$ cat config.mk
export PLATFORM = asap7
export DESIGN_NAME = eth_port_flat
export DESIGN_NICKNAME = d
export VERILOG_FILES = /design/src/rtl/eth_port_if.sv /design/src/rtl/eth_port.sv /design/src/flat_wrapper.sv
export SDC_FILE = /design/constraint.sdc
export NUM_CORES = 1
export LEC_CHECK = 0
export BUFFER_PORTS_ARGS = -buffer_cell BUFx2_ASAP7_75t_R
export CAP_MARGIN = 20
export CORE_MARGIN = 2.5
export CORE_UTILIZATION = 61
export CORNER = TC
export CTS_BUF_LIST = BUFx2_ASAP7_75t_R
export CTS_CLUSTER_DIAMETER = 20
export DETAILED_ROUTE_END_ITERATION = 6
export GPL_TIMING_DRIVEN = 0
export PLACE_DENSITY = 0.81
export SETUP_SLACK_MARGIN = 20.0
export SYNTH_ARGS = -nofsm -noshare
export SYNTH_HDL_FRONTEND = slang
export SYNTH_SLANG_ARGS = --single-unit
$ cat constraint.sdc
# times in ps, capacitances in fF
create_clock -name i_clk -period 1259 [get_ports i_clk]
set_input_delay 125.9 -clock i_clk [delete_from_list [all_inputs] [get_ports i_clk]]
set_output_delay 125.9 -clock i_clk [all_outputs]
set_load 2 [all_outputs]
$ cat src/rtl/eth_port_if.sv
// Byte-stream handshake bundle between eth_port and its MAC/control neighbours.
// Drop-count outputs exist only when ETH_PORT_OVF_CNT_EN is defined.
interface eth_port_if #(parameter int DEPTH_LOG2 = 4);
  logic [7:0]          i_mac_rx_data;
  logic                i_mac_rx_valid;
  logic [7:0]          o_rdata;
  logic                o_rready;
  logic                i_rreq;
  logic [7:0]          i_wdata;
  logic                i_wvalid;
  logic                o_wready;
  logic [7:0]          o_mac_tx_data;
  logic                o_mac_tx_valid;
  logic                i_mac_tx_ready;
  logic [DEPTH_LOG2:0] o_rx_level;
  logic [DEPTH_LOG2:0] o_tx_level;
  logic                o_rx_ovf;
  logic                o_tx_ovf;
`ifdef ETH_PORT_OVF_CNT_EN
  logic [15:0]         o_rx_drop_cnt;
  logic [15:0]         o_tx_drop_cnt;
`endif

  modport slave (
    input  i_mac_rx_data, i_mac_rx_valid, i_rreq, i_wdata, i_wvalid, i_mac_tx_ready,
    output o_rdata, o_rready, o_wready, o_mac_tx_data, o_mac_tx_valid,
           o_rx_level, o_tx_level, o_rx_ovf, o_tx_ovf
`ifdef ETH_PORT_OVF_CNT_EN
  , output o_rx_drop_cnt, o_tx_drop_cnt
`endif
  );

  modport master (
    output i_mac_rx_data, i_mac_rx_valid, i_rreq, i_wdata, i_wvalid, i_mac_tx_ready,
    input  o_rdata, o_rready, o_wready, o_mac_tx_data, o_mac_tx_valid,
           o_rx_level, o_tx_level, o_rx_ovf, o_tx_ovf
`ifdef ETH_PORT_OVF_CNT_EN
  , input  o_rx_drop_cnt, o_tx_drop_cnt
`endif
  );
endinterface

$ cat src/rtl/eth_port.sv
// MAC <-> control byte bridge: independent show-ahead RX and TX FIFOs with sticky overflow.
// Optional saturating drop counters are enabled by defining ETH_PORT_OVF_CNT_EN.
module eth_port_fifo #(
  parameter int DEPTH_LOG2  = 4,
  parameter bit FULL_BYPASS = 1'b0
) (
  input  logic                clk,
  input  logic                rst_n,
  input  logic                push_req,
  input  logic [7:0]          push_data,
  input  logic                pop_req,
  output logic [7:0]          head,
  output logic                nonempty,
  output logic [DEPTH_LOG2:0] level,
  output logic                ovf
`ifdef ETH_PORT_OVF_CNT_EN
, output logic [15:0]         drop_cnt
`endif
);
  localparam int DEPTH = 1 << DEPTH_LOG2;

  logic [7:0]          mem [DEPTH];
  logic [DEPTH_LOG2:0] wr_ptr, rd_ptr;
  logic                empty, full, push, pop, drop;

  assign level    = wr_ptr - rd_ptr;
  assign empty    = (level == '0);
  assign full     = (level == (DEPTH_LOG2+1)'(DEPTH));
  assign nonempty = ~empty;
  assign pop      = pop_req & ~empty;
  // A full FIFO may still take a byte when it frees a slot in the same cycle (RX only).
  assign push     = push_req & (~full | (FULL_BYPASS & pop));
  assign drop     = push_req & ~push;
  assign head     = empty ? 8'h00 : mem[rd_ptr[DEPTH_LOG2-1:0]];

  always_ff @(posedge clk or negedge rst_n) begin
    if (!rst_n) begin
      wr_ptr <= '0;
      rd_ptr <= '0;
      ovf    <= 1'b0;
    end else begin
      if (push) wr_ptr <= wr_ptr + 1'b1;
      if (pop)  rd_ptr <= rd_ptr + 1'b1;
      if (drop) ovf    <= 1'b1;
    end
  end

  always_ff @(posedge clk) begin
    if (push) mem[wr_ptr[DEPTH_LOG2-1:0]] <= push_data;
  end

`ifdef ETH_PORT_OVF_CNT_EN
  always_ff @(posedge clk or negedge rst_n) begin
    if (!rst_n)                          drop_cnt <= '0;
    else if (drop && drop_cnt != 16'hFFFF) drop_cnt <= drop_cnt + 16'd1;
  end
`endif
endmodule

module eth_port #(
  parameter int DEPTH_LOG2 = 4
) (
  input  logic     i_clk,
  input  logic     i_rst,
  eth_port_if.slave bus
);
  localparam int DEPTH = 1 << DEPTH_LOG2;

  eth_port_fifo #(.DEPTH_LOG2(DEPTH_LOG2), .FULL_BYPASS(1'b1)) u_rx (
    .clk       (i_clk),
    .rst_n     (i_rst),
    .push_req  (bus.i_mac_rx_valid),
    .push_data (bus.i_mac_rx_data),
    .pop_req   (bus.i_rreq),
    .head      (bus.o_rdata),
    .nonempty  (bus.o_rready),
    .level     (bus.o_rx_level),
    .ovf       (bus.o_rx_ovf)
`ifdef ETH_PORT_OVF_CNT_EN
  , .drop_cnt  (bus.o_rx_drop_cnt)
`endif
  );

  eth_port_fifo #(.DEPTH_LOG2(DEPTH_LOG2), .FULL_BYPASS(1'b0)) u_tx (
    .clk       (i_clk),
    .rst_n     (i_rst),
    .push_req  (bus.i_wvalid),
    .push_data (bus.i_wdata),
    .pop_req   (bus.i_mac_tx_ready),
    .head      (bus.o_mac_tx_data),
    .nonempty  (bus.o_mac_tx_valid),
    .level     (bus.o_tx_level),
    .ovf       (bus.o_tx_ovf)
`ifdef ETH_PORT_OVF_CNT_EN
  , .drop_cnt  (bus.o_tx_drop_cnt)
`endif
  );

  // Derived from stored level only, so the MAC's ready never reaches o_wready.
  assign bus.o_wready = (bus.o_tx_level != (DEPTH_LOG2+1)'(DEPTH));
endmodule

$ cat src/flat_wrapper.sv
// flat-port wrapper written by rule: the top's interface ports become plain ports
module eth_port_flat 
#(
  parameter int DEPTH_LOG2 = 4
)
  (i_clk, i_rst, bus_i_mac_rx_data, bus_i_mac_rx_valid, bus_i_rreq, bus_i_wdata, bus_i_wvalid, bus_i_mac_tx_ready, bus_o_rdata, bus_o_rready, bus_o_wready, bus_o_mac_tx_data, bus_o_mac_tx_valid, bus_o_rx_level, bus_o_tx_level, bus_o_rx_ovf, bus_o_tx_ovf);
  eth_port_if #(.DEPTH_LOG2(DEPTH_LOG2)) bus_i ();
  input  logic i_clk;
  input  logic i_rst;
  input wire logic [$bits(bus_i.i_mac_rx_data)-1:0] bus_i_mac_rx_data;
  input wire logic [$bits(bus_i.i_mac_rx_valid)-1:0] bus_i_mac_rx_valid;
  input wire logic [$bits(bus_i.i_rreq)-1:0] bus_i_rreq;
  input wire logic [$bits(bus_i.i_wdata)-1:0] bus_i_wdata;
  input wire logic [$bits(bus_i.i_wvalid)-1:0] bus_i_wvalid;
  input wire logic [$bits(bus_i.i_mac_tx_ready)-1:0] bus_i_mac_tx_ready;
  output wire logic [$bits(bus_i.o_rdata)-1:0] bus_o_rdata;
  output wire logic [$bits(bus_i.o_rready)-1:0] bus_o_rready;
  output wire logic [$bits(bus_i.o_wready)-1:0] bus_o_wready;
  output wire logic [$bits(bus_i.o_mac_tx_data)-1:0] bus_o_mac_tx_data;
  output wire logic [$bits(bus_i.o_mac_tx_valid)-1:0] bus_o_mac_tx_valid;
  output wire logic [$bits(bus_i.o_rx_level)-1:0] bus_o_rx_level;
  output wire logic [$bits(bus_i.o_tx_level)-1:0] bus_o_tx_level;
  output wire logic [$bits(bus_i.o_rx_ovf)-1:0] bus_o_rx_ovf;
  output wire logic [$bits(bus_i.o_tx_ovf)-1:0] bus_o_tx_ovf;
  assign bus_i.i_mac_rx_data = bus_i_mac_rx_data;
  assign bus_i.i_mac_rx_valid = bus_i_mac_rx_valid;
  assign bus_i.i_rreq = bus_i_rreq;
  assign bus_i.i_wdata = bus_i_wdata;
  assign bus_i.i_wvalid = bus_i_wvalid;
  assign bus_i.i_mac_tx_ready = bus_i_mac_tx_ready;
  assign bus_o_rdata = bus_i.o_rdata;
  assign bus_o_rready = bus_i.o_rready;
  assign bus_o_wready = bus_i.o_wready;
  assign bus_o_mac_tx_data = bus_i.o_mac_tx_data;
  assign bus_o_mac_tx_valid = bus_i.o_mac_tx_valid;
  assign bus_o_rx_level = bus_i.o_rx_level;
  assign bus_o_tx_level = bus_i.o_tx_level;
  assign bus_o_rx_ovf = bus_i.o_rx_ovf;
  assign bus_o_tx_ovf = bus_i.o_tx_ovf;
  eth_port #(.DEPTH_LOG2(DEPTH_LOG2)) u_core (.i_clk(i_clk), .i_rst(i_rst), .bus(bus_i));
endmodule
==> Yosys cells after proc, flatten, opt, wreduce, memory -nomap -nowiden <==
Memory sizes are Yosys's and may differ from the RTL's.
Cells that the tools add are included.
{ "op_classes": {"bitwise": 13, "n_reduce_logical": 2, "addsub": 6, "eq_ne": 3, "muxes": 6} }
{ "ops": {"columns": ["operator", "n"], "rows": [
  ["$add 5x1->5 const B", 4],
  ["$mux 8", 2],
  ["$eq 5x5->1 const B", 2],
  ["$logic_not 5->1", 2],
  ["$sub 5x5->5", 2],
  ["$and 1x1->1", 6],
  ["$not 1->1", 6],
  ["$ne 5x5->1 const B", 1],
  ["$mux 1", 4],
  ["$or 1x1->1", 1]
]} }
{ "totals": {"out_inout_bits": 31, "mem_bits_rw": 256, "n_memories": 2, "in_bits": 22, "regBits": 22, "elab_cells": 38} }
{ "memory_table": {"columns": ["memory", "depth", "width", "rd", "rd_ports_with_merged_regs", "write_ports", "line_no", "text"], "rows": [
  ["u_core.u_rx.mem", 16, 8, 1, 0, 1, "eth_port.sv:22", "logic [7:0] mem [DEPTH];"],
  ["u_core.u_tx.mem", 16, 8, 1, 0, 1, "eth_port.sv:22", null]
]} }

==> Logic depth before layout (Yosys ltp) <==
Gate-level depths: netlist (run 1).
{ "depth": {"word_depth": 8, "mapped_depth": 14, "ltp_nobuf": 10} }

==> Hierarchy <==
Synthesis (run 1) repeated with hierarchy kept, for this count alone.
{ "unflattened": {"hier_cells": 1642, "hier_area_um2": 208.013} }
{ "by_module_without_submodules": {"columns": ["mod", "cells_per_inst", "area_each_um2", "seq_area_each_um2", "n_inst"], "rows": [
  ["eth_port_fifo at u_core.u_tx", 816, 103.955, 41.495, 1],
  ["eth_port_fifo at u_core.u_rx", 824, 103.897, 41.495, 1],
  ["eth_port", 2, 0.160, 0.000, 1]
]} }

==> Least setup slack after synthesis (run 1) <==
No wires, ideal clock.
{ "synth_timing": {"kind": "flip-flop to output port", "start": "register u_core.u_tx.rd_ptr[1]", "end": "output bus_o_mac_tx_data[0]", "required_ps": 1133.1, "t_arrival_ps": 403.7, "slack_ps": 729.4, "stages_incl_launch_ff": 12, "n_path_buf": 4, "cell_sequence": "DFFASRHQNx1 INVx1 BUFx2 BUFx2 FAx1 MAJx2 MAJx2 XNOR2x2 BUFx2 OR4x1 BUFx3 OA21x2"} }
{ "synth_via": {"elab_chain_cells": 3, "word_cells_on_any_way": 4, "classes_between": "1 x add/sub; 1 x mux; 1 x reduce/logical; 1 x memory"} }
{ "synth_lines": {"columns": ["item", "line_no", "text"], "rows": [
  ["start: declaration", "eth_port.sv:23", "logic [DEPTH_LOG2:0] wr_ptr, rd_ptr;"],
  ["start signal: assignment", "eth_port.sv:43", "if (pop) rd_ptr <= rd_ptr + 1'b1;"],
  ["$sub 5x5->5", "eth_port.sv:26", "assign level = wr_ptr - rd_ptr;"],
  ["via bus_o_tx_level[4]", "flat_wrapper.sv:22", "output wire logic [$bits(bus_i.o_tx_level)-1:0] bus_o_tx_level;"],
  ["$logic_not 5->1", "eth_port.sv:27", "assign empty = (level == '0);"],
  ["$mux 8", "eth_port.sv:34", "assign head = empty ? 8'h00 : mem[rd_ptr[DEPTH_LOG2-1:0]];"],
  ["end: declaration", "flat_wrapper.sv:19", "output wire logic [$bits(bus_i.o_mac_tx_data)-1:0] bus_o_mac_tx_data;"]
]} }
The timed path passes the listed nets, and every way through them passes these cells.

==> Worst setup path in the final report (run 1) <==
{ "layout_timing": {"start": "register u_core.u_tx.rd_ptr[1]", "end": "output bus_o_mac_tx_data[2]"} }
{ "layout_via": {"elab_chain_cells": 3, "word_cells_on_any_way": 4, "classes_between": "1 x add/sub; 1 x mux; 1 x reduce/logical; 1 x memory"} }
{ "layout_lines": {"columns": ["item", "line_no"], "rows": [
  ["$sub 5x5->5", "eth_port.sv:26"],
  ["$logic_not 5->1", "eth_port.sv:27"],
  ["$mux 8 *", "eth_port.sv:34"]
]} }
Mark *: on every way between the ends. The rest lies on a longest branch, timed or not.

==> results of run 1 <==
-- per-stage QoR --
step	cell area, sq um	utilization (%)	hold WS [ps]	setup slack [ps]	total power [mW]
final	219	66.2	24.9	527	1.61
after global routing	219	66.2	13.0	500	1.66
after CTS	219	66.2	21.9	526	1.60
after detailed placement	213	64.4	65.1	649	1.46
after global placement	213	64.4	64.8	654	1.45
after floorplan	205	-	63.6	729	1.30
-- area by class of cell --
type,count,share of cell area [%]
buffer,142,4.92
clock buffer,76,2.54
clock inverter,3,0.0867
inverter,171,3.44
multi-input combinational,1048,47.1
sequential,278,38.0
tap,134,1.79
tie,22,0.440
timing repair buffer,51,1.70
-- cells by family after synthesis --
family,after synthesis,synth area share [%]
AOI/OAI and AO/OA,447,23.2
xor gates and xnor gates,31,2.44
adders and majority gates,5,0.393
buffers and inverters,313,8.94
DFF,278,40.6
other,1,0.0214
and+or+nand+nor,565,24.4
-- path summary, 6_finish.rpt --
path / start / to / slack (ps) / depth (start not counted)
hold reg to reg: u_core.u_tx.mem[5][4] / u_core.u_tx.mem[5][4] / 65 / 2
setup reg to reg: u_core.u_rx.rd_ptr[1] / u_core.u_rx.mem[13][4] / 690 / 11
min in group i_clk: bus_i_mac_tx_ready / u_core.u_tx.rd_ptr[0] / 36 / 3
max in group asynchronous: i_rst / u_core.u_tx.wr_ptr[4] / 1203 / 1
setup / recovery: u_core.u_tx.rd_ptr[1] / bus_o_mac_tx_data[2] / 527 / 12
hold / removal: i_rst / u_core.u_rx.wr_ptr[2] / 25 / 1
-- layer usage --
| metal | vias to the layer above | part of all wire (%) | global-route usage [%] |
|---|---|---|---|
| M4 | 124 | 18 | 4.18 |
| M1 | 5675 | - | - |
| M2 | 8060 | 37 | 26.3 |
| M5 | 2 | 2.2 | 1.83 |
| M3 | 1225 | 43 | 18.8 |
| M6 | 0 | 0 | 0 |
| M7 | - | 0 | 0 |
-- cells in the mapped netlist, drive strengths merged --
library cell | count | share of area, %
NAND2 | 337 | 14
DFFHQN | 256 | 37
OA21 | 210 | 10
INV | 171 | 3.7
BUF | 142 | 5.3
OA211 | 130 | 7.4
AND3 | 106 | 4.5
AO21 | 92 | 3.9
OR3 | 76 | 3.3
XNOR2 | 24 | 1.9
DFFASRHQN | 22 | 4.1
AND2 | 16 | 0.69
OR4 | 14 | 0.70
NOR2 | 8 | 0.34
XOR2 | 7 | 0.55
AND4 | 6 | 0.30
AOI211 | 3 | 0.26
MAJ | 3 | 0.19
AO211 | 2 | 0.23
AO222 | 2 | 0.17
AO31 | 2 | 0.23
AOI21 | 2 | 0.11
FA | 2 | 0.20
OA222 | 2 | 0.17
AO221 | 1 | 0.071
NAND3 | 1 | 0.079
OAI21 | 1 | 0.057
OR2 | 1 | 0.043
TIEHI | 1 | 0.021
-- worst max-delay path, cell delays in order (launching register included) --
cell                     delay (ps)
DFFASRHQNx1_ASAP7_75t_R          66
INVx1_ASAP7_75t_R                17
BUFx2_ASAP7_75t_R                35
BUFx2_ASAP7_75t_R                49
FAx1_ASAP7_75t_R                 40
MAJx2_ASAP7_75t_R                38
MAJx2_ASAP7_75t_R                28
XNOR2x2_ASAP7_75t_R              40
BUFx2_ASAP7_75t_R                39
OR4x1_ASAP7_75t_R                55
BUFx3_ASAP7_75t_R                36
OA21x2_ASAP7_75t_R               24
BUFx2_ASAP7_75t_R                22
-- flip-flops by register name, summed over array words and instances, names as in the netlist --
name and flops:
u_core.u_rx.mem 128, u_core.u_rx.ovf 1, u_core.u_rx.rd_ptr 5, u_core.u_rx.wr_ptr 5
u_core.u_tx.mem 128, u_core.u_tx.ovf 1, u_core.u_tx.rd_ptr 5, u_core.u_tx.wr_ptr 5
-- power breakdown --
part           switching (mW)  internal [mW]  total, mW
Sequential             0.0869          0.491      0.578
Combinational           0.424          0.451      0.876
Clock                  0.0934         0.0598      0.153
Total                   0.604           1.00       1.61
==> qor_table.md, run 1 <==
| Group | Quantity | Value |
| --- | --- | --- |
| sta | Setup repair after global routing missed its margin | false |
| routing | Routed WL | 4820 microns |
| cells and area | Number of cells in the finished layout apart from fillers | 1925 |
| pwr | Power density relative to cell area | 7350 nW/um^2 |
| synth | Register bit total from synthesis | 278 |
| routing | Post-route DRC violation count | 0 |
| grt | Global-route wire length before repair | 7190 microns |
| routing | Detailed-routed wire length on M4 | 860 microns |
| cells and area | Number of diodes added for antenna fixing | 0 |
| clock tree | Insertion delay of the later-clocked pin in the worst-skew pair | 112 ps |
| sta | Worst slew margin | 57.1% |
| grt | Total GRT Usage | 10.4% |
| placement | PortBufs | 51 |
| status | Result of the run | complete, no violations |
| setup path | Data required, critical path | 1133 ps |
| cells and area | Sequential cell area | 83.0 sq um |
| die | Std cell rows | 67 |
| sta | Summed negative setup slack over all endpoints | 0 ps |
| sta | Minimum period implied by the final worst setup slack | 732 ps |
| clock tree | Clk sinks | 278 |
| clock tree | CTS tree | done |
| die | Die Y | 23.3 microns |
| die | I/O pin count | 53 |
| synth | Cells after synthesis | 1640 |
| synth | Yosys warns | 1 |
| routing | Initial DRC count | 324 |
| grt | Largest net degree at the start of global routing | 23 |
| placement | Weighted congestion at the end of routability-driven global placement | 0.603 |
| setup path | CP max FO | 10 |
| cells and area | Nets@finish | 1787 |
| clock tree | Count of buffers added by post-CTS timing repair for setup | 0 |
| synth | Count of different cell masters after synthesis | 34 |
| clock tree | Clock root buffer | BUFx2_ASAP7_75t_R |
| synth | Post-synth design cell area | 204 sq um |
| cells and area | Most frequent standard cell in the layout excluding fill and tap cells | NAND2x1_ASAP7_75t_R |
| setup path | Crit path DAT | 606 ps |
| sta | Share of the clock period used by the worst path after layout | 58.1% |
| clock tree | H-tree levels | 2 |
| sta | Hold Violations, Final | 0 |
| setup path | Crit path kind | flip-flop to output port |
| grt | Gr ovfl total | 0 |
| placement | Placed cell count | 1846 |
| die | Die X-Extent | 23.3 microns |
| sta | Achievable clock frequency | 1370 MHz |
| routing | Vias per cell | 7.84 |
| pwr | Worst vdd rail ir drop | 1880 uV |
| sta | Final number of max-transition violations | 0 |
| routing | Total number of vias | 15100 |
| cells and area | Layout overhead on the synthesized area | 6.99% |
| clock tree | Post-CTS sizing | 0 |
| setup path | Critical Path Sink Type | output port |
| synth | Sequential fraction of the synthesis area | 40.6% |
| hold path | Classification of the worst-slack hold path | primary input to asynchronous set/reset pin |
| routing | Routed length on M3 | 2090 microns |
| clock tree | CTS buffer count | 49 |
| routing | M2 Routed Length | 1770 microns |
| routing | Routed length per instance | 2.50 microns |
| placement | HPWL reported at the end of detailed placement | 3560 microns |
| routing | Router iterations before antenna repair | 4 |
| pwr | Pleak | 176 nW |
| synth | Syn Area/Cell | 0.125 sq um |
| clock tree | Post-cts hold buffer count | 0 |
| die | Total Die Area | 543 sq um |
| flow run | Max-cap violation count | 0 |
| setup path | Category of the worst setup path launch point | flip-flop |
| cells and area | Most frequent cells in the layout | 336 x NAND2x1_ASAP7_75t_R, 256 x DFFHQNx1_ASAP7_75t_R, 244 x BUFx2_ASAP7_75t_R, 210 x OA21x2_ASAP7_75t_R, 168 x INVx1_ASAP7_75t_R |
| sta | Worst Tran Pin Value | 137 ps |
| sta | Setup violations, final | 0 |
| clock tree | Clock transition at path regs | 28 ps |
| cells and area | Total area of multi-input combinational cells | 103 sq um |
| cells and area | Layout cell share with drive strength beyond 1 | 37.6% |
| die | Floorplan core area | 330 sq um |
| cells and area | Layout fillers | 1763 |
| grt | Number of global-route vias before repair | 13100 |
| die | Starting utilization of the core area | 61.9% |
| routing | Detail Route Antenna Nets | 0 |
| clock tree | Clk buf depth | 3 |
| sta | Worst Skew | 17.5 ps |
Power figures use the tool's default switching activity.
==> inputs of run 2 (changes only) <==
- ABC_AREA: not set -> 1
- CORE_UTILIZATION: 61 -> 58
- PLACE_DENSITY: 0.81 -> 0.8
- clock period: 1259 -> 650 ps (I/O delays scaled with it)
==> run 2 against run 1 <==
- synthesized cell count up 22%
- routed wire length grew 29%
- critical path depth decreased by 1
- critical endpoint is now bus_o_mac_tx_data[5]
- clock power rose by 100%
- critical path type unchanged
- utilization decreased by 3.6 points
- clock-buffer cell count rose by 1
==> qor_table.md, run 2 <==
| Group | Quantity | Value |
| --- | --- | --- |
| hold path | Worst min-delay path startpoint | bus_i_mac_tx_ready |
| routing | Detail Route Antenna Nets | 0 |
| die | Starting utilization of the core area | 58.9% |
| clock tree | Clk buf depth | 3 |
| grt | M4 layer usage reported by global route | 3.68% |
| hold path | Classification of the worst-slack hold path | primary input to flip-flop |
| synth | Sequential fraction of the synthesis area | 32.3% |
| synth | Syn Area/Cell | 0.129 sq um |
| setup path | Category of the worst setup path launch point | flip-flop |
| pwr | Total power draw | 3.39 mW |
| sta | Minimum period implied by the final worst setup slack | 593 ps |
| grt | Number of global-route vias before repair | 16200 |
| status | Result of the run | complete, no violations |
| cells and area | Layout cell share with drive strength beyond 1 | 23.5% |
| setup path | Crit path DAT | 528 ps |
| setup path | Data required, critical path | 585 ps |
| grt | Largest net degree at the start of global routing | 23 |
| cells and area | Number of diodes added for antenna fixing | 0 |
| routing | Total number of vias | 18200 |
| grt | GRT busiest layer | M2 |
| hold path | Sink of the worst hold path | u_core.u_tx.rd_ptr[4] |
| die | Die Y | 26.1 microns |
| cells and area | Number of cells in the finished layout apart from fillers | 2320 |
| flow run | Max-cap violation count | 0 |
| clock tree | H-tree levels | 2 |
| synth | Most used flip-flop cell after synthesis | DFFHQNx1_ASAP7_75t_R |
| placement | Weighted congestion at the end of routability-driven global placement | 0.633 |
| synth | Most instantiated library cell after synthesis | INVx1_ASAP7_75t_R |
| cells and area | Layout fillers | 2314 |
| routing | Initial DRC count | 435 |
| routing | Routed length per instance | 2.67 microns |
| sta | Final number of max-transition violations | 0 |
| sta | Setup repair after global routing missed its margin | false |
| grt | Gr ovfl total | 0 |
| cells and area | Sequential cell area | 83.0 sq um |
| die | Floorplan core area | 437 sq um |
| sta | Setup violations, final | 0 |
| sta | Worst Skew | 13.5 ps |
| sta | Worst slew margin | 52.0% |
| placement | PortBufs | 36 |
| clock tree | CTS tree | done |
| grt | Global-route wire length before repair | 9240 microns |
| routing | Vias per cell | 7.86 |
| placement | Placed cell count | 2211 |
| grt | Total GRT Usage | 10.7% |
| setup path | R2r worst-path depth | 14 |
| sta | Worst Tran Pin Value | 154 ps |
| grt | M2 usage in global routing | 26.9% |
| hold path | Hold path cells | 5 |
| synth | Post-synth design cell area | 257 sq um |
| pwr | Pleak | 199 nW |
| die | I/O pin count | 53 |
| cells and area | Most frequent cells in the layout | 316 x INVx1_ASAP7_75t_R, 283 x NAND2x1_ASAP7_75t_R, 280 x OAI21x1_ASAP7_75t_R, 278 x BUFx2_ASAP7_75t_R, 259 x NAND3x1_ASAP7_75t_R |
| sta | Hold Violations, Final | 0 |
| synth | Top cell types by occurrence after synthesis | 316 x INVx1_ASAP7_75t_R, 284 x NAND2x1_ASAP7_75t_R, 280 x OAI21x1_ASAP7_75t_R, 259 x NAND3x1_ASAP7_75t_R, 256 x DFFHQNx1_ASAP7_75t_R |
| sta | Summed negative setup slack over all endpoints | 0 ps |
| die | Die X-Extent | 26.1 microns |
| routing | Routed WL | 6200 microns |
| synth | Cell type with the highest aggregate area in the netlist | DFFHQNx1_ASAP7_75t_R |
| cells and area | Most frequent standard cell in the layout excluding fill and tap cells | INVx1_ASAP7_75t_R |
| setup path | Critical Path Sink Type | output port |
| setup path | CP max FO | 10 |
| die | Std cell rows | 77 |
| setup path | Reg2Reg Launch Point | u_core.u_tx.rd_ptr[1] |
| clock tree | CTS buffer count | 49 |
| die | Total Die Area | 679 sq um |
| clock tree | Insertion delay of the later-clocked pin in the worst-skew pair | 112 ps |
| setup path | Crit path kind | flip-flop to output port |
| pwr | Power density relative to cell area | 12400 nW/um^2 |
| clock tree | Clk sinks | 278 |
| cells and area | Nets@finish | 2160 |
| synth | Largest cells by area after synthesis | DFFHQNx1_ASAP7_75t_R 29%, NAND3x1_ASAP7_75t_R 16%, OAI21x1_ASAP7_75t_R 13%, NAND2x1_ASAP7_75t_R 9.7%, INVx1_ASAP7_75t_R 5.4% |
| cells and area | Layout overhead on the synthesized area | 6.21% |
| clock tree | Clock transition at path regs | 29 ps |
| synth | Yosys warns | 1 |
| synth | Cells after synthesis | 2000 |
| routing | Post-route DRC violation count | 0 |
| cells and area | Total area of multi-input combinational cells | 145 sq um |
| pwr | Worst vdd rail ir drop | 5130 uV |
| synth | Count of different cell masters after synthesis | 37 |
| synth | Register bit total from synthesis | 278 |
| routing | Router iterations before antenna repair | 4 |
| setup path | Worst-case register-to-register setup slack | 117 ps |
| grt | Global-route track usage on M3 | 19.9% |
| sta | Share of the clock period used by the worst path after layout | 91.3% |
| sta | Achievable clock frequency | 1690 MHz |
| setup path | Reg2reg end | u_core.u_tx.mem[3][3] |
| synth | Fraction of registers with async set or reset after synthesis | 7.91% |
| placement | HPWL reported at the end of detailed placement | 4530 microns |
| clock tree | Clock root buffer | BUFx2_ASAP7_75t_R |
| synth | Fraction of post-synthesis cell area in the top cell type by area | 29.0% |
==> run 2: cell types whose count changed in the layout (fill, tap and decap cells not counted), sizes merged, moves of 35 or more <==
| cell | previous run | this run |
|---|---|---|
| OR3 | 76 | 18 |
| BUF | 269 | 319 |
| INV | 174 | 324 |
| NAND3 | 1 | 259 |
| AO21 | 92 | 57 |
| OA211 | 130 | 7 |
| AND3 | 106 | 25 |
| OAI21 | 1 | 280 |
| OA21 | 210 | 106 |
==> run 2: final cells by class <==
cell class / count / share of cell area (%)
multi-input combinational: 1223 / 53.1
tap: 154 / 1.64
sequential: 278 / 30.4
clock buffer: 77 / 2.05
tie: 22 / 0.352
clock inverter: 4 / 0.0854
inverter: 320 / 5.14
buffer: 178 / 5.53
timing repair buffer: 64 / 1.71
==> run 2: repair_timing <==
action | in CTS | in global routing
hold endpoints to repair | 95 | 5
endpoints found under the setup margin | 0 | 6
setup buffers | 0 | 0
hold buffers | 26 | 2
resized for setup | 0 | 1
==> run 2: critical path, cell delays in order (launching register included) <==
cell and delay (ps):
DFFASRHQNx1_ASAP7_75t_R 59, BUFx3_ASAP7_75t_R 32, INVx2_ASAP7_75t_R 21, BUFx2_ASAP7_75t_R 41, FAx1_ASAP7_75t_R 53, NOR2x1_ASAP7_75t_R 27
OAI21x1_ASAP7_75t_R 19, XNOR2x2_ASAP7_75t_R 44, INVx1_ASAP7_75t_R 32, NAND2x2_ASAP7_75t_R 28, OA21x2_ASAP7_75t_R 31, BUFx2_ASAP7_75t_R 23
==> run 2: cells by family (layout without fill, tap and decap cells) <==
family	Yosys count	in the layout	share of synthesized area, %
xor gates and xnor gates	27	27	1.69
AOI/OAI and AO/OA	528	528	23.9
and+or+nand+nor	666	666	30.7
buffers and inverters	498	643	11.3
DFF	278	278	32.3
other	1	22	0.0170
adders and majority gates	2	2	0.159
==> run 2: worst max-delay path by stage <==
stage / cells after the start / slack [ps] / from / end
after floorplan: 15 / 193 / u_core.u_tx.rd_ptr[0] / u_core.u_tx.mem[11][5]
after global placement: 14 / 147 / u_core.u_tx.rd_ptr[1] / u_core.u_tx.mem[3][2]
after detailed placement: 14 / 133 / u_core.u_tx.rd_ptr[1] / u_core.u_tx.mem[3][3]
after CTS: 11 / 37 / u_core.u_tx.rd_ptr[1] / bus_o_mac_tx_data[5]
after global routing: 11 / 28 / u_core.u_tx.rd_ptr[1] / bus_o_mac_tx_data[5]
final: 11 / 57 / u_core.u_tx.rd_ptr[1] / bus_o_mac_tx_data[5]
==> run 2: where the power goes <==
| group | internal (mW) | switching, mW |
|---|---|---|
| Sequential | 0.940 | 0.0874 |
| Clock | 0.118 | 0.190 |
| Combinational | 0.770 | 1.28 |
| Total | 1.83 | 1.56 |
==> run 2: per-layer routing <==
metal | up-vias | routed length, microns | part of all wire [%]
M1 | 6733 | - | -
M6 | 0 | 4 | 0.065
M5 | 2 | 147 | 2.4
M2 | 10000 | 2280 | 37
M3 | 1331 | 2810 | 45
M4 | 140 | 954 | 15
M7 | - | 0 | 0
==> run 2: per-stage QoR <==
stage | setup WS [ps] | cell area, sq um | hold slack (ps) | util [%]
6_report | 56.6 | 273 | 10.7 | 62.6
5_1_grt | 28.0 | 273 | 2.31 | 62.6
4_1_cts | 37.1 | 273 | 0.717 | 62.5
3_5_place_dp | 133 | 265 | 56.7 | 60.8
3_3_place_gp | 147 | 265 | 55.7 | 60.8
2_1_floorplan | 193 | 258 | 43.8 | -
==> inputs of run 3 (changes only) <==
- ABC_AREA: 1 -> not set
- CORE_MARGIN: 2.5 -> 3
- SLEW_MARGIN: not set -> 20
==> run 3 against run 2 <==
- clock-buffer cell count shrank 4
- register-to-register slack lost 25 ps
- clock skew down 2.3 ps
- largest cell class unchanged
- clock power decreased by 3%
- combinational power fell by 16%
- first-iteration DRC count shrank 3.9%
- hold slack improved by 0.68 ps
- worst setup slack got worse by 13 ps
==> qor_table.md, run 3 (synthesis gave the netlist of run 1 again) <==
| Group | Quantity | Value |
| --- | --- | --- |
| sta | Achievable clock frequency | 1650 MHz |
| pwr | Total power draw | 3.14 mW |
| placement | HPWL reported at the end of detailed placement | 3630 microns |
| cells and area | Layout fillers | 1841 |
| setup path | Category of the worst setup path launch point | flip-flop |
| grt | Global-route wire length before repair | 7550 microns |
| routing | Detailed-routed wire length on M4 | 912 microns |
| pwr | Part of the total power dissipated in combinational logic | 54.8% |
| routing | Post-route DRC violation count | 0 |
| setup path | Crit path DAT | 541 ps |
| pwr | Switching portion of total power | 37.8% |
| setup path | CP max FO | 10 |
| placement | PortBufs | 51 |
| clock tree | Insertion delay of the later-clocked pin in the worst-skew pair | 107 ps |
| placement | Area after DPL | 213 sq um |
| routing | M2 Routed Length | 1830 microns |
| clock tree | H-tree levels | 2 |
| setup path | Reg2Reg Launch Point | u_core.u_rx.rd_ptr[1] |
| placement | Dpl ws | 95.3 ps |
| setup path | Worst-case register-to-register setup slack | 92 ps |
| pwr | Power density relative to cell area | 14100 nW/um^2 |
| routing | Total number of vias | 15400 |
| clock tree | Clock root buffer | BUFx2_ASAP7_75t_R |
| cells and area | Final instance area | 222 sq um |
| grt | Number of global-route vias before repair | 13600 |
| sta | Minimum period implied by the final worst setup slack | 606 ps |
| setup path | Critical Path Sink Type | output port |
| grt | Gr ovfl total | 0 |
| cells and area | Layout cell share with drive strength beyond 1 | 39.1% |
| die | Die Y | 24.8 microns |
| sta | Hold Violations, Final | 0 |
| pwr | Pleak | 180 nW |
| sta | Worst slew margin | 57.2% |
| die | Floorplan core area | 344 sq um |
| flow run | Max-cap violation count | 0 |
| sta | Final number of max-transition violations | 0 |
| cells and area | Nets@finish | 1829 |
| die | Starting utilization of the core area | 59.4% |
| routing | Routed WL | 5030 microns |
| sta | Share of the clock period used by the worst path after layout | 93.3% |
| clock tree | Clk sinks | 278 |
| die | Std cell rows | 68 |
| pwr | Portion of total power attributed to sequential cells | 35.7% |
| clock tree | Clk buf depth | 3 |
| pwr | Worst vdd rail ir drop | 4360 uV |
| setup path | Data required, critical path | 585 ps |
| die | Total Die Area | 613 sq um |
| sta | Setup violations, final | 0 |
| sta | Setup repair after global routing missed its margin | true |
| sta | Worst Skew | 11.2 ps |
| routing | Routed length per instance | 2.56 microns |
| setup path | R2r worst-path depth | 11 |
| routing | Routed length on M3 | 2160 microns |
| routing | Detail Route Antenna Nets | 0 |
| pwr | Fraction of power consumed by the clock network | 9.5% |
| hold path | Classification of the worst-slack hold path | primary input to asynchronous set/reset pin |
| status | Result of the run | complete, no violations |
| routing | Vias per cell | 7.83 |
| cells and area | Layout overhead on the synthesized area | 8.68% |
| sta | Worst Tran Pin Value | 137 ps |
| clock tree | CTS buffer count | 49 |
| clock tree | Clock transition at path regs | 27 ps |
| die | I/O pin count | 53 |
| cells and area | Most frequent cells in the layout | 336 x NAND2x1_ASAP7_75t_R, 276 x BUFx2_ASAP7_75t_R, 256 x DFFHQNx1_ASAP7_75t_R, 210 x OA21x2_ASAP7_75t_R, 167 x INVx1_ASAP7_75t_R |
| setup path | Reg2reg end | u_core.u_rx.mem[9][5] |
| clock tree | CTS tree | done |
| sta | Summed negative setup slack over all endpoints | 0 ps |
| grt | Largest net degree at the start of global routing | 23 |
| pwr | P_sw | 1.19 mW |
| routing | Highest metal layer with signal wires | M6 |
| placement | Weighted congestion at the end of routability-driven global placement | 0.608 |
| sta | Worst-case setup margin in the final layout | 43.6 ps |
| grt | Total GRT Usage | 9.57% |
| cells and area | Number of diodes added for antenna fixing | 0 |
| die | Die X-Extent | 24.8 microns |
| setup path | Crit path kind | flip-flop to output port |
| pwr | Internal power | 1.95 mW |
| routing | Initial DRC count | 418 |
| routing | Router iterations before antenna repair | 4 |
| cells and area | Most frequent standard cell in the layout excluding fill and tap cells | NAND2x1_ASAP7_75t_R |
run 3: cell count changes in the layout (fill, tap and decap cells not counted), sizes merged, moves of 81 or more:
| cell | previous run | this run |
|---|---|---|
| OAI21 | 280 | 1 |
| NAND3 | 259 | 1 |
| INV | 324 | 178 |
| OA211 | 7 | 130 |
| OA21 | 106 | 210 |
| AND3 | 25 | 106 |
run 3: area by class of cell:
class | count | area, sq um | area share, %
inverter | 171 | 7.55 | 3.40
tap | 136 | 3.97 | 1.79
timing repair buffer | 93 | 6.82 | 3.07
tie | 22 | 0.962 | 0.434
clock inverter | 7 | 0.496 | 0.223
multi-input combinational | 1048 | 103 | 46.4
buffer | 142 | 10.9 | 4.92
sequential | 278 | 83.0 | 37.4
clock buffer | 73 | 5.32 | 2.40
run 3: critical path, stage by stage (launching register included):
cell and delay [ps]:
DFFASRHQNx1_ASAP7_75t_R 65, INVx1_ASAP7_75t_R 18, BUFx3_ASAP7_75t_R 31, BUFx6f_ASAP7_75t_R 29, FAx1_ASAP7_75t_R 28, MAJx2_ASAP7_75t_R 37, MAJx2_ASAP7_75t_R 29, XNOR2x2_ASAP7_75t_R 40
BUFx4f_ASAP7_75t_R 30, OR4x1_ASAP7_75t_R 45, BUFx4f_ASAP7_75t_R 30, OA21x2_ASAP7_75t_R 24, BUFx2_ASAP7_75t_R 22
run 3: layer usage:
metal | global-route usage [%] | up-vias
M7 | 0 | -
M6 | 0 | 0
M5 | 1.98 | 8
M4 | 3.76 | 127
M3 | 17.1 | 1277
M2 | 23.9 | 8262
M1 | - | 5759
run 3: how the worst max path moves through the flow:
| stage | to | startpoint |
|---|---|---|
| after floorplan | u_core.u_rx.mem[11][0] | u_core.u_rx.rd_ptr[1] |
| after global placement | u_core.u_rx.mem[11][5] | u_core.u_rx.rd_ptr[1] |
| after detailed placement | u_core.u_rx.mem[11][6] | u_core.u_rx.rd_ptr[1] |
| after CTS | bus_o_mac_tx_data[6] | u_core.u_tx.rd_ptr[1] |
| after global routing | bus_o_mac_tx_data[6] | u_core.u_tx.rd_ptr[1] |
| final | bus_o_mac_tx_data[6] | u_core.u_tx.rd_ptr[1] |
run 3: stage by stage:
stage | std cells | util [%] | hold slack [ps]
3_5_place_dp | 1848 | 61.9 | 65.0
3_3_place_gp | 1848 | 61.9 | 64.8
4_1_cts | 1965 | 64.4 | 0.304
2_1_floorplan | 1661 | - | 43.8
6_report | 1970 | 64.5 | 11.4
5_1_grt | 1970 | 64.5 | 1.57
run 3: timing repair:
item                       CTS  global route
hold buffers                36             3
pin swaps                    1             3
setup endpoints to repair    9            10
resized for setup            5             5
setup buffers                1             2
hold endpoints to repair   118             7
run 3: power by group through the flow:
| stage | clock [mW] | combinational [mW] | sequential, mW |
|---|---|---|---|
| finish | 0.299 | 1.72 | 1.12 |
| detailed placement | 0 | 1.69 | 1.14 |
| global placement | 0 | 1.68 | 1.14 |
| floorplan | 0 | 1.40 | 1.12 |
| global route | 0.319 | 1.79 | 1.13 |
| CTS | 0.299 | 1.70 | 1.12 |
